## src/rtl/dft_sequencer_pkg.sv

```systemverilog
// dft_sequencer_pkg: shared widths and state encoding for the direct-DFT sequencer.
package dft_sequencer_pkg;

    localparam int DEF_IDX_W  = 12;
    localparam int RD_LAT_MAX = 4;

    typedef logic [2:0] seq_state_t;

    localparam seq_state_t S_IDLE    = 3'd0;
    localparam seq_state_t S_LOAD    = 3'd1;
    localparam seq_state_t S_FLUSH_L = 3'd2;
    localparam seq_state_t S_COMPUTE = 3'd3;
    localparam seq_state_t S_FLUSH_C = 3'd4;
    localparam seq_state_t S_WRITE   = 3'd5;
    localparam seq_state_t S_DONE    = 3'd6;

endpackage

```

## src/rtl/dft_sequencer_idx_counter.sv

```systemverilog
// dft_sequencer_idx_counter: wrapping index counter 0..max with synchronous clear.
module dft_sequencer_idx_counter
    import dft_sequencer_pkg::*;
#(
    parameter int W = DEF_IDX_W
) (
    input  logic         clk,
    input  logic         n_Reset,
    input  logic         ce_i,
    input  logic         clr_i,
    input  logic [W-1:0] max_i,
    output logic [W-1:0] value_o,
    output logic         last_o
);

    logic [W-1:0] value_q, value_d;

    assign last_o  = value_q == max_i;
    assign value_o = value_q;
    assign value_d = clr_i ? '0 : !ce_i ? value_q : last_o ? '0 : value_q + 1'b1;

    always_ff @(posedge clk or negedge n_Reset) begin
        if (!n_Reset) value_q <= '0;
        else          value_q <= value_d;
    end

endmodule

```

## src/rtl/dft_sequencer.sv

```systemverilog
// dft_sequencer: pipeline-aware scheduler for the DFT load, k/n sweep and per-bin write-back.
module dft_sequencer
    import dft_sequencer_pkg::*;
#(
    parameter int IDX_W  = DEF_IDX_W,
    parameter int RD_LAT = 1
) (
    input  logic             clk,
    input  logic             n_Reset,
    input  logic             enable,
    input  logic             start,
    input  logic             abort,
    input  logic             result_ack,
    input  logic [IDX_W-1:0] sample_num,
    output logic             load_nCompute,
    output logic             ram_rd,
    output logic             cache_we,
    output logic [IDX_W-1:0] cache_wadr,
    output logic [IDX_W-1:0] n_index,
    output logic [IDX_W-1:0] k_index,
    output logic             acc_ce,
    output logic             acc_clr,
    output logic             result_we,
    output logic             calc_end,
    output logic             busy,
    output logic [2:0]       state_o
);

    localparam int FL_W = $clog2(RD_LAT_MAX);

    seq_state_t                   state_q, state_d;
    logic [IDX_W-1:0]             max_q, max_d;
    logic [FL_W-1:0]              fcnt_q, fcnt_d;
    logic [RD_LAT-1:0]            ld_q, iss_q;
    logic [RD_LAT-1:0][IDX_W-1:0] adr_q;
    logic                         kill, go, issue, in_flush, f_done;
    logic                         n_last, k_last, idx_clr, k_ce;

    // Abort and loss of enable beat every other transition, including a pending start.
    assign kill     = (abort || !enable) && state_q != S_IDLE;
    assign go       = state_q == S_IDLE && enable && start && !abort && sample_num != '0;
    assign issue    = state_q == S_LOAD || state_q == S_COMPUTE;
    assign in_flush = state_q == S_FLUSH_L || state_q == S_FLUSH_C;
    assign f_done   = fcnt_q == FL_W'(RD_LAT - 1);
    assign idx_clr  = kill || (state_q == S_DONE && result_ack);
    assign k_ce     = state_q == S_WRITE && !k_last;
    assign max_d    = go ? sample_num - 1'b1 : max_q;
    assign fcnt_d   = (in_flush && !f_done && !kill) ? fcnt_q + 1'b1 : '0;

    always_comb begin
        state_d = state_q;
        case (state_q)
            S_IDLE:    state_d = go ? S_LOAD : S_IDLE;
            S_LOAD:    state_d = n_last ? S_FLUSH_L : S_LOAD;
            S_FLUSH_L: state_d = f_done ? S_COMPUTE : S_FLUSH_L;
            S_COMPUTE: state_d = n_last ? S_FLUSH_C : S_COMPUTE;
            S_FLUSH_C: state_d = f_done ? S_WRITE : S_FLUSH_C;
            S_WRITE:   state_d = k_last ? S_DONE : S_COMPUTE;
            S_DONE:    state_d = result_ack ? S_IDLE : S_DONE;
            default:   state_d = S_IDLE;
        endcase
        if (kill) state_d = S_IDLE;
    end

    // Read-latency delay lines: newest entry at bit 0, tap at RD_LAT-1.
    always_ff @(posedge clk or negedge n_Reset) begin
        if (!n_Reset) begin
            state_q <= S_IDLE;
            max_q   <= '0;
            fcnt_q  <= '0;
            ld_q    <= '0;
            iss_q   <= '0;
            adr_q   <= '0;
        end else begin
            state_q <= state_d;
            max_q   <= max_d;
            fcnt_q  <= fcnt_d;
            if (kill) begin
                ld_q  <= '0;
                iss_q <= '0;
                adr_q <= '0;
            end else begin
                ld_q  <= RD_LAT'({ld_q, state_q == S_LOAD});
                iss_q <= RD_LAT'({iss_q, state_q == S_COMPUTE});
                adr_q <= (RD_LAT * IDX_W)'({adr_q, n_index});
            end
        end
    end

    dft_sequencer_idx_counter #(.W(IDX_W)) u_n_cnt (
        .clk     (clk),
        .n_Reset (n_Reset),
        .ce_i    (issue),
        .clr_i   (idx_clr),
        .max_i   (max_q),
        .value_o (n_index),
        .last_o  (n_last)
    );

    dft_sequencer_idx_counter #(.W(IDX_W)) u_k_cnt (
        .clk     (clk),
        .n_Reset (n_Reset),
        .ce_i    (k_ce),
        .clr_i   (idx_clr),
        .max_i   (max_q),
        .value_o (k_index),
        .last_o  (k_last)
    );

    assign ram_rd        = state_q == S_LOAD;
    assign load_nCompute = !(state_q == S_COMPUTE || state_q == S_FLUSH_C || state_q == S_WRITE);
    assign cache_we      = ld_q[RD_LAT-1];
    assign cache_wadr    = adr_q[RD_LAT-1];
    assign acc_ce        = iss_q[RD_LAT-1];
    assign acc_clr       = state_q == S_WRITE || kill;
    assign result_we     = state_q == S_WRITE && !kill;
    assign calc_end      = state_q == S_DONE;
    assign busy          = state_q != S_IDLE && state_q != S_DONE;
    assign state_o       = state_q;

endmodule

```

## config.mk

```make
export PLATFORM = ihp-sg13g2
export DESIGN_NAME = dft_sequencer
export DESIGN_NICKNAME = d
export VERILOG_FILES = /design/src/rtl/dft_sequencer_pkg.sv /design/src/rtl/dft_sequencer_idx_counter.sv /design/src/rtl/dft_sequencer.sv
export SDC_FILE = /design/constraint.sdc
export NUM_CORES = 1
export LEC_CHECK = 0
export ABC_AREA = 0
export BUFFER_PORTS_ARGS = -buffer_cell sg13g2_buf_2
export CAP_MARGIN = 20
export CORE_MARGIN = 17
export CORE_UTILIZATION = 51
export DETAILED_ROUTE_END_ITERATION = 10
export PLACE_DENSITY = 0.79
export RECOVER_POWER = 100
export SYNTH_ARGS = -nofsm -noshare
export SYNTH_HDL_FRONTEND = slang
export SYNTH_HIERARCHICAL = 1
export SYNTH_SLANG_ARGS = --single-unit
```

## constraint.sdc

```tcl
create_clock -name clk -period 1.7 [get_ports clk]
set_input_delay 0.085 -clock clk [delete_from_list [all_inputs] [get_ports clk]]
set_output_delay 0.085 -clock clk [all_outputs]
set_load 0.03 [all_outputs]
```

# Word-level counts from Yosys, hierarchy flattened
# Cells that the tools add are included.
# word_totals
ff_bits,55
input_bits,18
output_inout_bits,47
elab_cells,70
# classes
n_addsub,4
n_eq_ne,9
mux,19
reduce_logical,30
# ops
op,n
12-bit 2-to-1 mux,7
"12-bit by 1-bit adder with 12-bit output, second input constant",2
12-bit == test,2
3-bit case mux with 7 select lines,1
3-bit 2-to-1 mux,4
12-bit nonzero test,1
"12-bit by 1-bit subtractor with 12-bit output, second input constant",1
1-bit logical AND,11
"3-bit == test, second input constant",3
1-bit logical OR,7
"3-bit by 2-bit == test with 1-bit output, second input constant",2
1-bit logical NOT,6
1-bit 2-to-1 mux,5
2-bit 2-to-1 mux,2
2-bit nonzero test,2
"3-bit by 1-bit == test with 1-bit output, second input constant",1
3-bit logical NOT,1
"3-bit != test, second input constant",1
3-bit nonzero test,1
"2-bit by 1-bit adder with 2-bit output, second input constant",1
2-bit logical NOT,1

# Longest topological paths before layout
# Gate-level depths: netlist of run 1.
# logic_depth
ltp_word,8
depth_mapped,13
mapped_depth_nobuf,10

# By module
# The synthesis of run 1 kept the hierarchy.
# modules_own_cells
mod,instances,cells_each,area_each_um2,seq_area_each_um2
dft_sequencer_idx_counter,2,108,1578.5,587.9
dft_sequencer,1,141,2719.7,1518.7

# Worst setup path after synthesis of run 1
# Ideal clock, no wire load.
# synth_path
kind,register -> register
from,register u_k_cnt.value_q[4] (netlist: u_k_cnt/value_o[4])
to,register u_k_cnt.value_q[11] (netlist: u_k_cnt/value_o[11])
setup_time_ns,0.116
arrival_time_ns,1.668
required_time_ns,1.584
path_slack_ns,-0.084
stages_incl_launch_ff,13
path_buffers,2
synth_period_minus_slack_ns,1.784
cell_sequence,dfrbpq_1 -> buf_8 -> xor2_1 -> nor4_1 -> nand3_1 -> buf_2 -> inv_4 -> nand2b_1 -> nor3_1 -> inv_1 -> or4_1 -> a21oi_2 -> or3_1
# synth_between
elab_chain_cells,4
elab_cells_between_ends,8
cone_classes,add/sub: 1; eq/ne: 1; mux: 3; reduce/logical: 3
# synth_lines
item,line,source
from (decl),dft_sequencer_idx_counter.sv:16,"logic [W-1:0] value_q, value_d;"
from (signal assigned),dft_sequencer_idx_counter.sv:24,else value_q <= value_d;
12-bit == test,dft_sequencer_idx_counter.sv:18,assign last_o = value_q == max_i;
net k_last,dft_sequencer.sv:37,"logic n_last, k_last, idx_clr, k_ce;"
1-bit logical NOT,dft_sequencer.sv:46,assign k_ce = state_q == S_WRITE && !k_last;
1-bit logical AND,dft_sequencer.sv:46,
net k_ce,dft_sequencer.sv:37,
2-bit nonzero test (no source line),n/a,
# The timed path passes the listed nets, and every way through them passes these cells. The select of a mux whose other input is x is not followed.
# A chain may end at the register's enable or synchronous reset.

# Worst setup path in the final report of run 1
# layout_path
from,register u_k_cnt.value_q[8] (netlist: u_k_cnt/value_o[8])
to,register u_k_cnt.value_q[5] (netlist: u_k_cnt/value_o[5])
# Same word-level chain as after synthesis.

==> run metrics, run 1 <==
status=finished clean; area of the die=about 20000 µm²; register area share after synthesis=45.8%; Row Count=27; Setup Crit Path Kind=register to register; Seq cells post-synth=55; crit path max-delay cell type=dfrbpq_1; worst-path maximum fanout=7; period utilisation layout=92.5%; n_diodes=0; average via count per standard cell=6.14; IO Pins=65; fin. max-slew vios=0; Synth warnings=5; Max rail drop VDD=0.00629 V; Routed Wire Length=~11000 µm; synth top area cells=dfrbpq_1 46%, xor2_1 7.2%, a21oi_1 4.8%; die width=141 µm; CTS root buffer=buf_4; min Tclk post-route=1570 ps; core area=10900 µm²; Mapped Area=5880 µm²; pwr dens=759 nW/µm²; share of cells above drive strength 1=8.63%; post-synth net total=375; CP Launch Type=register; clk buf depth=2; clk_skew=7.44 ps; CP max stage delay=240 ps; Fin. Hold Viols=0; Worst EP arrival=between 1500 and 2000 ps; top cell type by total area after synthesis=dfrbpq_1; CP bufs+invs=4; commonest non-fill, non-tap cells in the layout=83 x buf_1, 53 x dfrbpq_1, 31 x a21oi_1, 29 x xor2_1, 28 x nand2_1; Starting Density=53.8%; DR pass1 iterations=4; max-cap viol count=0; Leakage=302 nW; post-synth top area share=45.8%; input/output buffers=64; final setup TNS=0 ps; vias in the first global route=between 2000 and 3000; CP endpoint kind=register; n_taps=0; nets=471; WL per Instance=25.0 µm; Placer Congestion=0.533; GRT Overall Usage=7.87%; vias=2774; Clock Latency Late Sink=240 ps; Area Overhead vs Synth=11.9%; max_slew headroom=between 80% and 90%; DRT antenna net count=0; fill count=about 600; hpwl dp=8950 µm; total CTS buffers=9; delay-heaviest family, CP=simple AND/OR/NAND/NOR gates; Hold WC Path Type=input port to register; Critical Path RT=1810 ps; post-CTS setup buffers=0; initial antenna violation count=0; largest net degree at the start of global routing=9; worst path cell trace=xor2_1 > nor4_1 > nand3_1 > inv_4 > nand2b_1 > nor3_2 > inv_1 > buf_2 > buf_1 > nand2_1 > a21oi_1; Post-Syn Instances=approximately 360; Final setup viols=0; GRT busiest layer=Metal2; Initial DRC Count=about 160; Metal4 usage=0%; Max H-tree Level=3; setup ws final=128 ps; worst slack, placed=between 100 and 150 ps; TritonCTS clock tree=done; DR DRC count=0; worst slew pin tran=305 ps; most common cell after layout, fill and taps aside=buf_1; synthesized area per cell=16.5 µm²; RSZ-0062 raised after global routing=no; max-fanout violation count=0; # clock sinks=55; Die Ht=141 µm; clk slew on worst S/H paths=50 ps; first-pass GRT wire length=17900 µm; f_max=636 MHz; GR Overflow Total=0; Metal3 GRT Util=11.9%; Metal2 global-route usage=20.5%; Synth cell types=35
-- final cells by class --
type                            count  area [µm²]  area share, %
Sequential cell                    55        2700           41.0
Clock buffer                        9         131           1.99
Clock inverter                      1        5.44         0.0828
Multi-Input combinational cell    270        2880           43.8
Inverter                           16        92.5           1.41
Timing Repair Buffer              101         766           11.6
-- worst paths after layout --
check,start,end,slack [ps],cells after the start
worst max-delay path,u_k_cnt/value_o[8],u_k_cnt/value_o[5],130,11
worst min-delay path,start,max_q[10],70,3
worst max register to register,u_k_cnt/value_o[8],u_k_cnt/value_o[5],130,11
worst min register to register,max_q[9],max_q[9],320,2
max in group asynchronous,n_Reset,u_n_cnt/value_o[5],1000,3
min in group asynchronous,n_Reset,u_k_cnt/value_o[4],180,1
-- sequential cells by signal, indices dropped and copies added, names as in the netlist --
| register | count |
|---|---|
| fcnt_q | 2 |
| cache_wadr | 12 |
| acc_ce | 1 |
| u_n_cnt/value_o | 12 |
| cache_we | 1 |
| state_o | 3 |
| u_k_cnt/value_o | 12 |
| max_q | 12 |
-- stage by stage --
step / instance area, µm² / hold slack [ps] / utilization, % / total power, mW / instances
finish: 6580 / 71.9 / 60.2 / 4.99 / 452
global route: 6580 / 68.1 / 60.2 / 5.29 / 452
CTS: 6660 / 65.0 / 61.0 / 5.10 / 452
detailed placement: 6530 / 309 / 59.7 / 4.63 / 442
global placement: 6530 / 311 / 59.7 / 4.56 / 442
floorplan: 5880 / 182 / - / 4.01 / 357
-- where the power goes --
part | internal [mW] | switching [mW]
registers | 2.40 | 0.344
logic | 0.725 | 1.05
clock network | 0.197 | 0.273
total | 3.32 | 1.67
-- layer usage --
metal	vias up	routed length, µm	share of wire [%]
Metal2	1223	6240	55
Metal4	2	257	2.3
Metal5	-	2	0.018
Metal1	1492	-	-
Metal3	57	4800	42
-- kinds of logic after synthesis --
group	synth area share (%)
simple gates	26.2
flops	45.8
mux	2.81
buf+inv	5.25
xor+xnor	7.90
compound gates	12.0
-- cells in the mapped netlist --
cell type  count
nand3b_1       5
xor2_1        29
a21o_1        10
and4_2         2
or3_1          6
nor3_1        19
xnor2_1        3
nor2_1        11
o21ai_1       27
mux2_1         8
and4_1         4
nand4_1        6
a22oi_1        1
nor2b_1       18
nand2b_1      11
inv_1         14
or4_2          1
buf_4          1
nor4_1        12
nand3_1       12
and2_1        11
nor3_2         1
or4_1          3
a221oi_1       1
nand2_1       28
buf_2          3
dfrbpq_1      55
inv_4          2
buf_1          7
a21oi_1       31
nor4_2         2
mux2_2         1
and3_1         5
buf_8          5
a21oi_2        2
-- worst reg2reg max path, stage delays in order (launching register included) --
cell,delay [ps]
dfrbpq_1,240
xor2_1,120
nor4_1,170
nand3_1,180
inv_4,70
nand2b_1,110
nor3_2,50
inv_1,80
buf_2,130
buf_1,120
nand2_1,80
a21oi_1,90
-- repair_timing --
| item | in CTS | in global routing |
|---|---|---|
| gates resized for setup | 0 | 5 |
| hold buffers | 0 | 0 |
| setup endpoints to repair | 0 | 3 |
No activity file was read; power rests on OpenSTA's default activity.
==> run 2, diff against run 1 <==
--- a/config.mk
+++ b/config.mk
@@ -13,6 +13,7 @@
 export DETAILED_ROUTE_END_ITERATION = 10
 export PLACE_DENSITY = 0.79
 export RECOVER_POWER = 100
+export REMOVE_ABC_BUFFERS = 1
 export SYNTH_ARGS = -nofsm -noshare
 export SYNTH_HDL_FRONTEND = slang
 export SYNTH_HIERARCHICAL = 1
==> constraint.sdc (replaced) <==
create_clock -name clk -period 1.3 [get_ports clk]
set_input_delay 0.065 -clock clk [delete_from_list [all_inputs] [get_ports clk]]
set_output_delay 0.065 -clock clk [all_outputs]
set_load 0.03 [all_outputs]
==> run metrics, run 2 (synthesized netlist as in run 1, its figures left out) <==
status=finished with violations; violated checks=negative setup slack; GR Overflow Total=0; commonest non-fill, non-tap cells in the layout=118 x buf_1, 50 x dfrbpq_1, 30 x a21oi_1, 29 x xor2_1, 29 x buf_2; average via count per standard cell=6.15; nets=520; DR DRC count=0; DR pass1 iterations=4; CP endpoint kind=register; fin util=65.1%; Worst EP arrival=1450 ps; period utilisation layout=103%; clk slew on worst S/H paths=approximately 50 ps; total CTS buffers=9; # hold bufs at CTS=0; hpwl dp=9650 µm; fill count=574; Post-Place Cell Area=6890 µm²; Clock Latency Late Sink=240 ps; area of the multi-input gates=2990 µm²; Max rail drop VDD=0.00849 V; initial antenna violation count=0; input/output buffers=64; RSZ-0062 raised after global routing=yes; max-cap viol count=0; Hold WC Path Type=input port to register; setup ws final=-36.7 ps; die width=141 µm; worst path cell trace=xor2_1 > nor4_2 > nand3_1 > inv_4 > nand2b_2 > nor3_2 > inv_2 > buf_8 > nor3_2 > o21ai_1 > a21oi_1; max-fanout violation count=0; # clock sinks=55; Initial DRC Count=261; Starting Density=53.8%; area of the die=20000 µm²; largest net degree at the start of global routing=9; GRT Overall Usage=under 10%; CP bufs+invs=3; finished layout cell area=7110 µm²; clk buf depth=2; TritonCTS clock tree=done; min Tclk post-route=between 1000 and 1500 ps; DRT antenna net count=0; Max H-tree Level=3; Placer Congestion=0.508; Leakage=274 nW; crit path max-delay cell type=dfrbpq_1; vias=3079; Row Count=27; share of cells above drive strength 1=14.4%; pwr dens=962 nW/µm²; Fin. Hold Viols=0; core area=10900 µm²; CP max stage delay=190 ps; max_slew headroom=90.5%; Tot Pwr=6.84 mW; clk_skew=4.81 ps; vias in the first global route=3061; n_taps=0; n_diodes=0; Die Ht=between 100 and 150 µm; Reg area=2700 µm²; CTS root buffer=buf_4; most common cell after layout, fill and taps aside=buf_1; Setup Crit Path Kind=register to register; CP Launch Type=register; worst-path maximum fanout=8; f_max=748 MHz; Routed Wire Length=~12000 µm; WL per Instance=approximately 24 µm; Final setup viols=11; delay-heaviest family, CP=simple AND/OR/NAND/NOR gates; first-pass GRT wire length=19300 µm; Critical Path RT=~1400 ps; IO Pins=65; fin. max-slew vios=0; cell mode on critical path=nor3_2; worst slew pin tran=roughly 240 ps; Area Overhead vs Synth=21.0%
## run 2: through the flow
step	cells	TNS, ps	setup WS (ps)	hold slack [ps]
3_3_place_gp	486	-816	-95.8	293
2_1_floorplan	341	-10100	-628	162
4_1_cts	500	-296	-46.5	45.2
6_report	501	-146	-36.7	51.7
5_1_grt	501	-1560	-152	40.2
3_5_place_dp	486	-1220	-132	288
## run 2: area by class of cell
class                      instances  area share, %
clock buffer                       9           1.84
sequential                        55           38.0
inverter                          16           1.43
multi-input combinational        270           42.0
clock inverter                     1         0.0766
timing repair buffer             150           16.6
## run 2: worst register-to-register path, delay by kind of cell (launching register included)
family                 cells  stage delay, ps
buffers and inverters      3             200
flip-flops                 1             190
AO/OA/AOI/OAI              2             200
AND/OR/NAND/NOR            5             500
XOR/XNOR                   1             120
## run 2: final timing paths
path	slack, ps	end	from	cells after the start
hold / removal	50	max_q[10]	start	3
hold reg to reg	350	fcnt_q[0]	fcnt_q[0]	2
setup / recovery	-40	u_k_cnt/value_o[3]	u_k_cnt/value_o[5]	11
min in group asynchronous	150	fcnt_q[0]	n_Reset	1
max in group asynchronous	600	max_q[0]	n_Reset	3
setup reg to reg	-40	u_k_cnt/value_o[3]	u_k_cnt/value_o[5]	11
## run 2: report_power, final
group	internal, mW	total, mW	switching, mW
logic	1.12	2.82	1.70
registers	3.14	3.41	0.273
clock network	0.258	0.606	0.348
total	4.52	6.84	2.32
## run 2: per-layer routing
layer	GRT usage (%)	routed length, µm
Metal2	22.4	6560
Metal3	12.4	5120
Metal4	0.0695	486
Metal5	0	23
## run 2: timing repair
| action | in CTS | in global routing |
|---|---|---|
| endpoints found under the hold margin | 0 | 0 |
| setup buffers | 5 | 2 |
| pin swaps | 14 | 13 |
| gates cloned | 0 | 0 |
| setup endpoints to repair | 15 | 29 |
| resized for setup | 15 | 18 |
==> run 3, diff against run 2 <==
--- a/config.mk
+++ b/config.mk
@@ -5,13 +5,14 @@
 export SDC_FILE = /design/constraint.sdc
 export NUM_CORES = 1
 export LEC_CHECK = 0
-export ABC_AREA = 0
+export ABC_AREA = 1
 export BUFFER_PORTS_ARGS = -buffer_cell sg13g2_buf_2
 export CAP_MARGIN = 20
 export CORE_MARGIN = 17
-export CORE_UTILIZATION = 51
+export CORE_UTILIZATION = 50
+export CTS_BUF_LIST = sg13g2_buf_16
 export DETAILED_ROUTE_END_ITERATION = 10
-export PLACE_DENSITY = 0.79
+export PLACE_DENSITY = 0.78
 export RECOVER_POWER = 100
 export REMOVE_ABC_BUFFERS = 1
 export SYNTH_ARGS = -nofsm -noshare
==> run metrics, run 3 <==
area of the multi-input gates=2650 µm²; worst-path maximum fanout=3; Area Overhead vs Synth=25.4%; switching share of power=29.0%; first-pass GRT wire length=17000 µm; Setup Crit Path Kind=register to register; CP Launch Type=register; vias=2719; input/output buffers=64; fin util=about 65%; DR pass1 iterations=4; Seq cells post-synth=55; Post-Place Cell Area=6530 µm²; max-cap viol count=0; simple-gate share of the synthesized area=about a third; register area share after synthesis=48.6%; top cell type by total area after synthesis=dfrbpq_1; max_slew headroom=90.7%; Routed Wire Length=11000 µm; core area=approximately 11000 µm²; Synth cell types=26; Initial DRC Count=221; Logic pwr share=30.9%; Worst EP arrival=roughly 1300 ps; crit path max-delay cell type=dfrbpq_1; share of cells above drive strength 1=19.4%; synthesized area per cell=roughly 15 µm²; pwr dens=between 900 and 1000 nW/µm²; Fin. Hold Viols=0; Hold WC Path Type=input port to register; n_taps=0; period utilisation layout=96.9%; WL per Instance=22.2 µm; clk slew on worst S/H paths=20 ps; Clock Latency Late Sink=160 ps; average via count per standard cell=5.50; Synth Flop Type=dfrbpq_1; total CTS buffers=9; main combinational cell family by area after synthesis=simple AND/OR/NAND/NOR gates; Tot Pwr=6.72 mW; Critical Path RT=about 1300 ps; most frequent cells after synthesis=55 x dfrbpq_1, 55 x nand2_1, 39 x nor2_1, 39 x xnor2_1, 32 x inv_1; Int Pwr=4.77 mW; worst slew pin tran=234 ps; Clk network pwr share=21.9%; DRT antenna net count=0; Max rail drop VDD=0.0117 V; Synth warnings=5; fill count=541; Leakage=between 200 and 300 nW; CP max stage delay=230 ps; n_diodes=0; area of the die=19400 µm²; finished layout cell area=6950 µm²; Reg area=2700 µm²; f_max=794 MHz; post-synthesis xor/xnor area fraction=11.3%; # clock sinks=55; Placer Congestion=between 0.4 and 0.5; min Tclk post-route=1260 ps; post-synth top area share=48.6%; post-synthesis mux area share=0%; die width=139 µm; commonest non-fill, non-tap cells in the layout=102 x buf_1, 52 x nand2_1, 50 x dfrbpq_1, 39 x xnor2_1, 33 x nor2_1; GR Overflow Total=0; Flop pwr share=47.2%; status=finished clean; GRT Overall Usage=7.74%; clk buf depth=2; Psw=1.95 mW; Final setup viols=0; Starting Density=51.9%; worst slack, placed=approximately 30 ps; initial antenna violation count=0; worst reg-to-reg setup slack=40 ps; Die Ht=139 µm; Row Count=27; CP endpoint kind=register; worst path cell trace=xnor2_1 > nand2_1 > nor2_1 > nor2b_2 > nor2_2 > nor2_2 > nor2_2 > and2_1 > a21oi_1 > nand2b_1 > nor2_1; Mapped Area=5540 µm²; TritonCTS clock tree=done; Post-Syn Instances=359; RSZ-0062 raised after global routing=yes; post-synthesis compound-gate area fraction=3.27%; Max H-tree Level=3; vias in the first global route=2646; nets=513; IO Pins=65; most common cell after layout, fill and taps aside=buf_1; cell mode on critical path=nor2_2; largest net degree at the start of global routing=9; fin. max-slew vios=0; setup ws final=40.1 ps; CTS root buffer=buf_16; max-fanout violation count=0; clk_skew=around 2.3 ps; DR DRC count=0; synth top area cells=dfrbpq_1 49%, xnor2_1 10%, nand2_1 7.2%; hpwl dp=8700 µm
[run 3: cell count changes after synthesis, moves of 9 or more]
cell	before	now
xnor2_1	3	39
nor2_1	11	39
nand2_1	28	55
xor2_1	29	4
nand2_2	0	23
o21ai_1	27	5
a21oi_1	31	12
inv_1	14	32
nand3_1	12	28
nor3_1	19	6
nor4_1	12	0
nor2_2	0	11
a21o_1	10	1
[run 3: area by class of cell]
type / instances / area share, %
multi-input combinational: 267 / 38.1
clock buffer: 9 / 5.87
inverter: 32 / 2.53
sequential: 55 / 38.9
timing repair buffer: 130 / 14.5
clock inverter: 1 / 0.0783
[run 3: timing repair]
action | in CTS | in global routing
setup endpoints to repair | 4 | 26
setup buffers | 0 | 6
hold buffers | 0 | 0
gates resized for setup | 3 | 19
pin swaps | 2 | 8
[run 3: critical path: cells and delay by family, from the launching register on]
family / cells / cell delay, ps
simple gates: 9 / 740
xor+xnor: 1 / 110
flops: 1 / 230
compound gates: 1 / 70
[run 3: per-stage QoR]
step	cells	hold WS (ps)	TNS (ps)
3_5_place_dp	478	280	0
2_1_floorplan	354	162	-6710
3_3_place_gp	478	253	0
4_1_cts	488	111	0
6_report	494	123	0
5_1_grt	494	120	-164
[run 3: logic make-up after synthesis]
logic type                after synthesis
and+or+nand+nor                       205
AOI/OAI and AO/OA                      19
DFF                                    55
xor gates and xnor gates               43
buffers and inverters                  37
[run 3: layer usage]
metal / part of all wire (%) / global-route usage, % / wire [µm] / vias up
Metal1: - / - / - / 1450
Metal2: 56 / 21.2 / 6180 / 1201
Metal3: 40 / 11.0 / 4430 / 68
Metal4: 3.1 / 0 / 342 / 0
Metal5: 0 / 0 / 0 / -
[run 3: final timing paths]
| kind | from | end | cells after the start |
|---|---|---|---|
| worst max-delay path | max_q[7] | u_k_cnt/value_o[4] | 11 |
| worst min-delay path | abort | cache_we | 3 |
| worst max register to register | max_q[7] | u_k_cnt/value_o[4] | 11 |
| worst min register to register | fcnt_q[1] | fcnt_q[1] | 1 |
| max in group asynchronous | n_Reset | cache_wadr[6] | 3 |
| min in group asynchronous | n_Reset | u_k_cnt/value_o[0] | 1 |
[run 3: power groups by stage]
stage                     Combinational (mW)  Clock (mW)  Sequential, mW
after floorplan                         1.02           0            3.44
after global placement                  1.97           0            3.17
after detailed placement                2.04           0            3.18
after CTS                               2.08        1.49            3.16
after global routing                    2.26        1.55            3.21
final                                   2.08        1.47            3.17
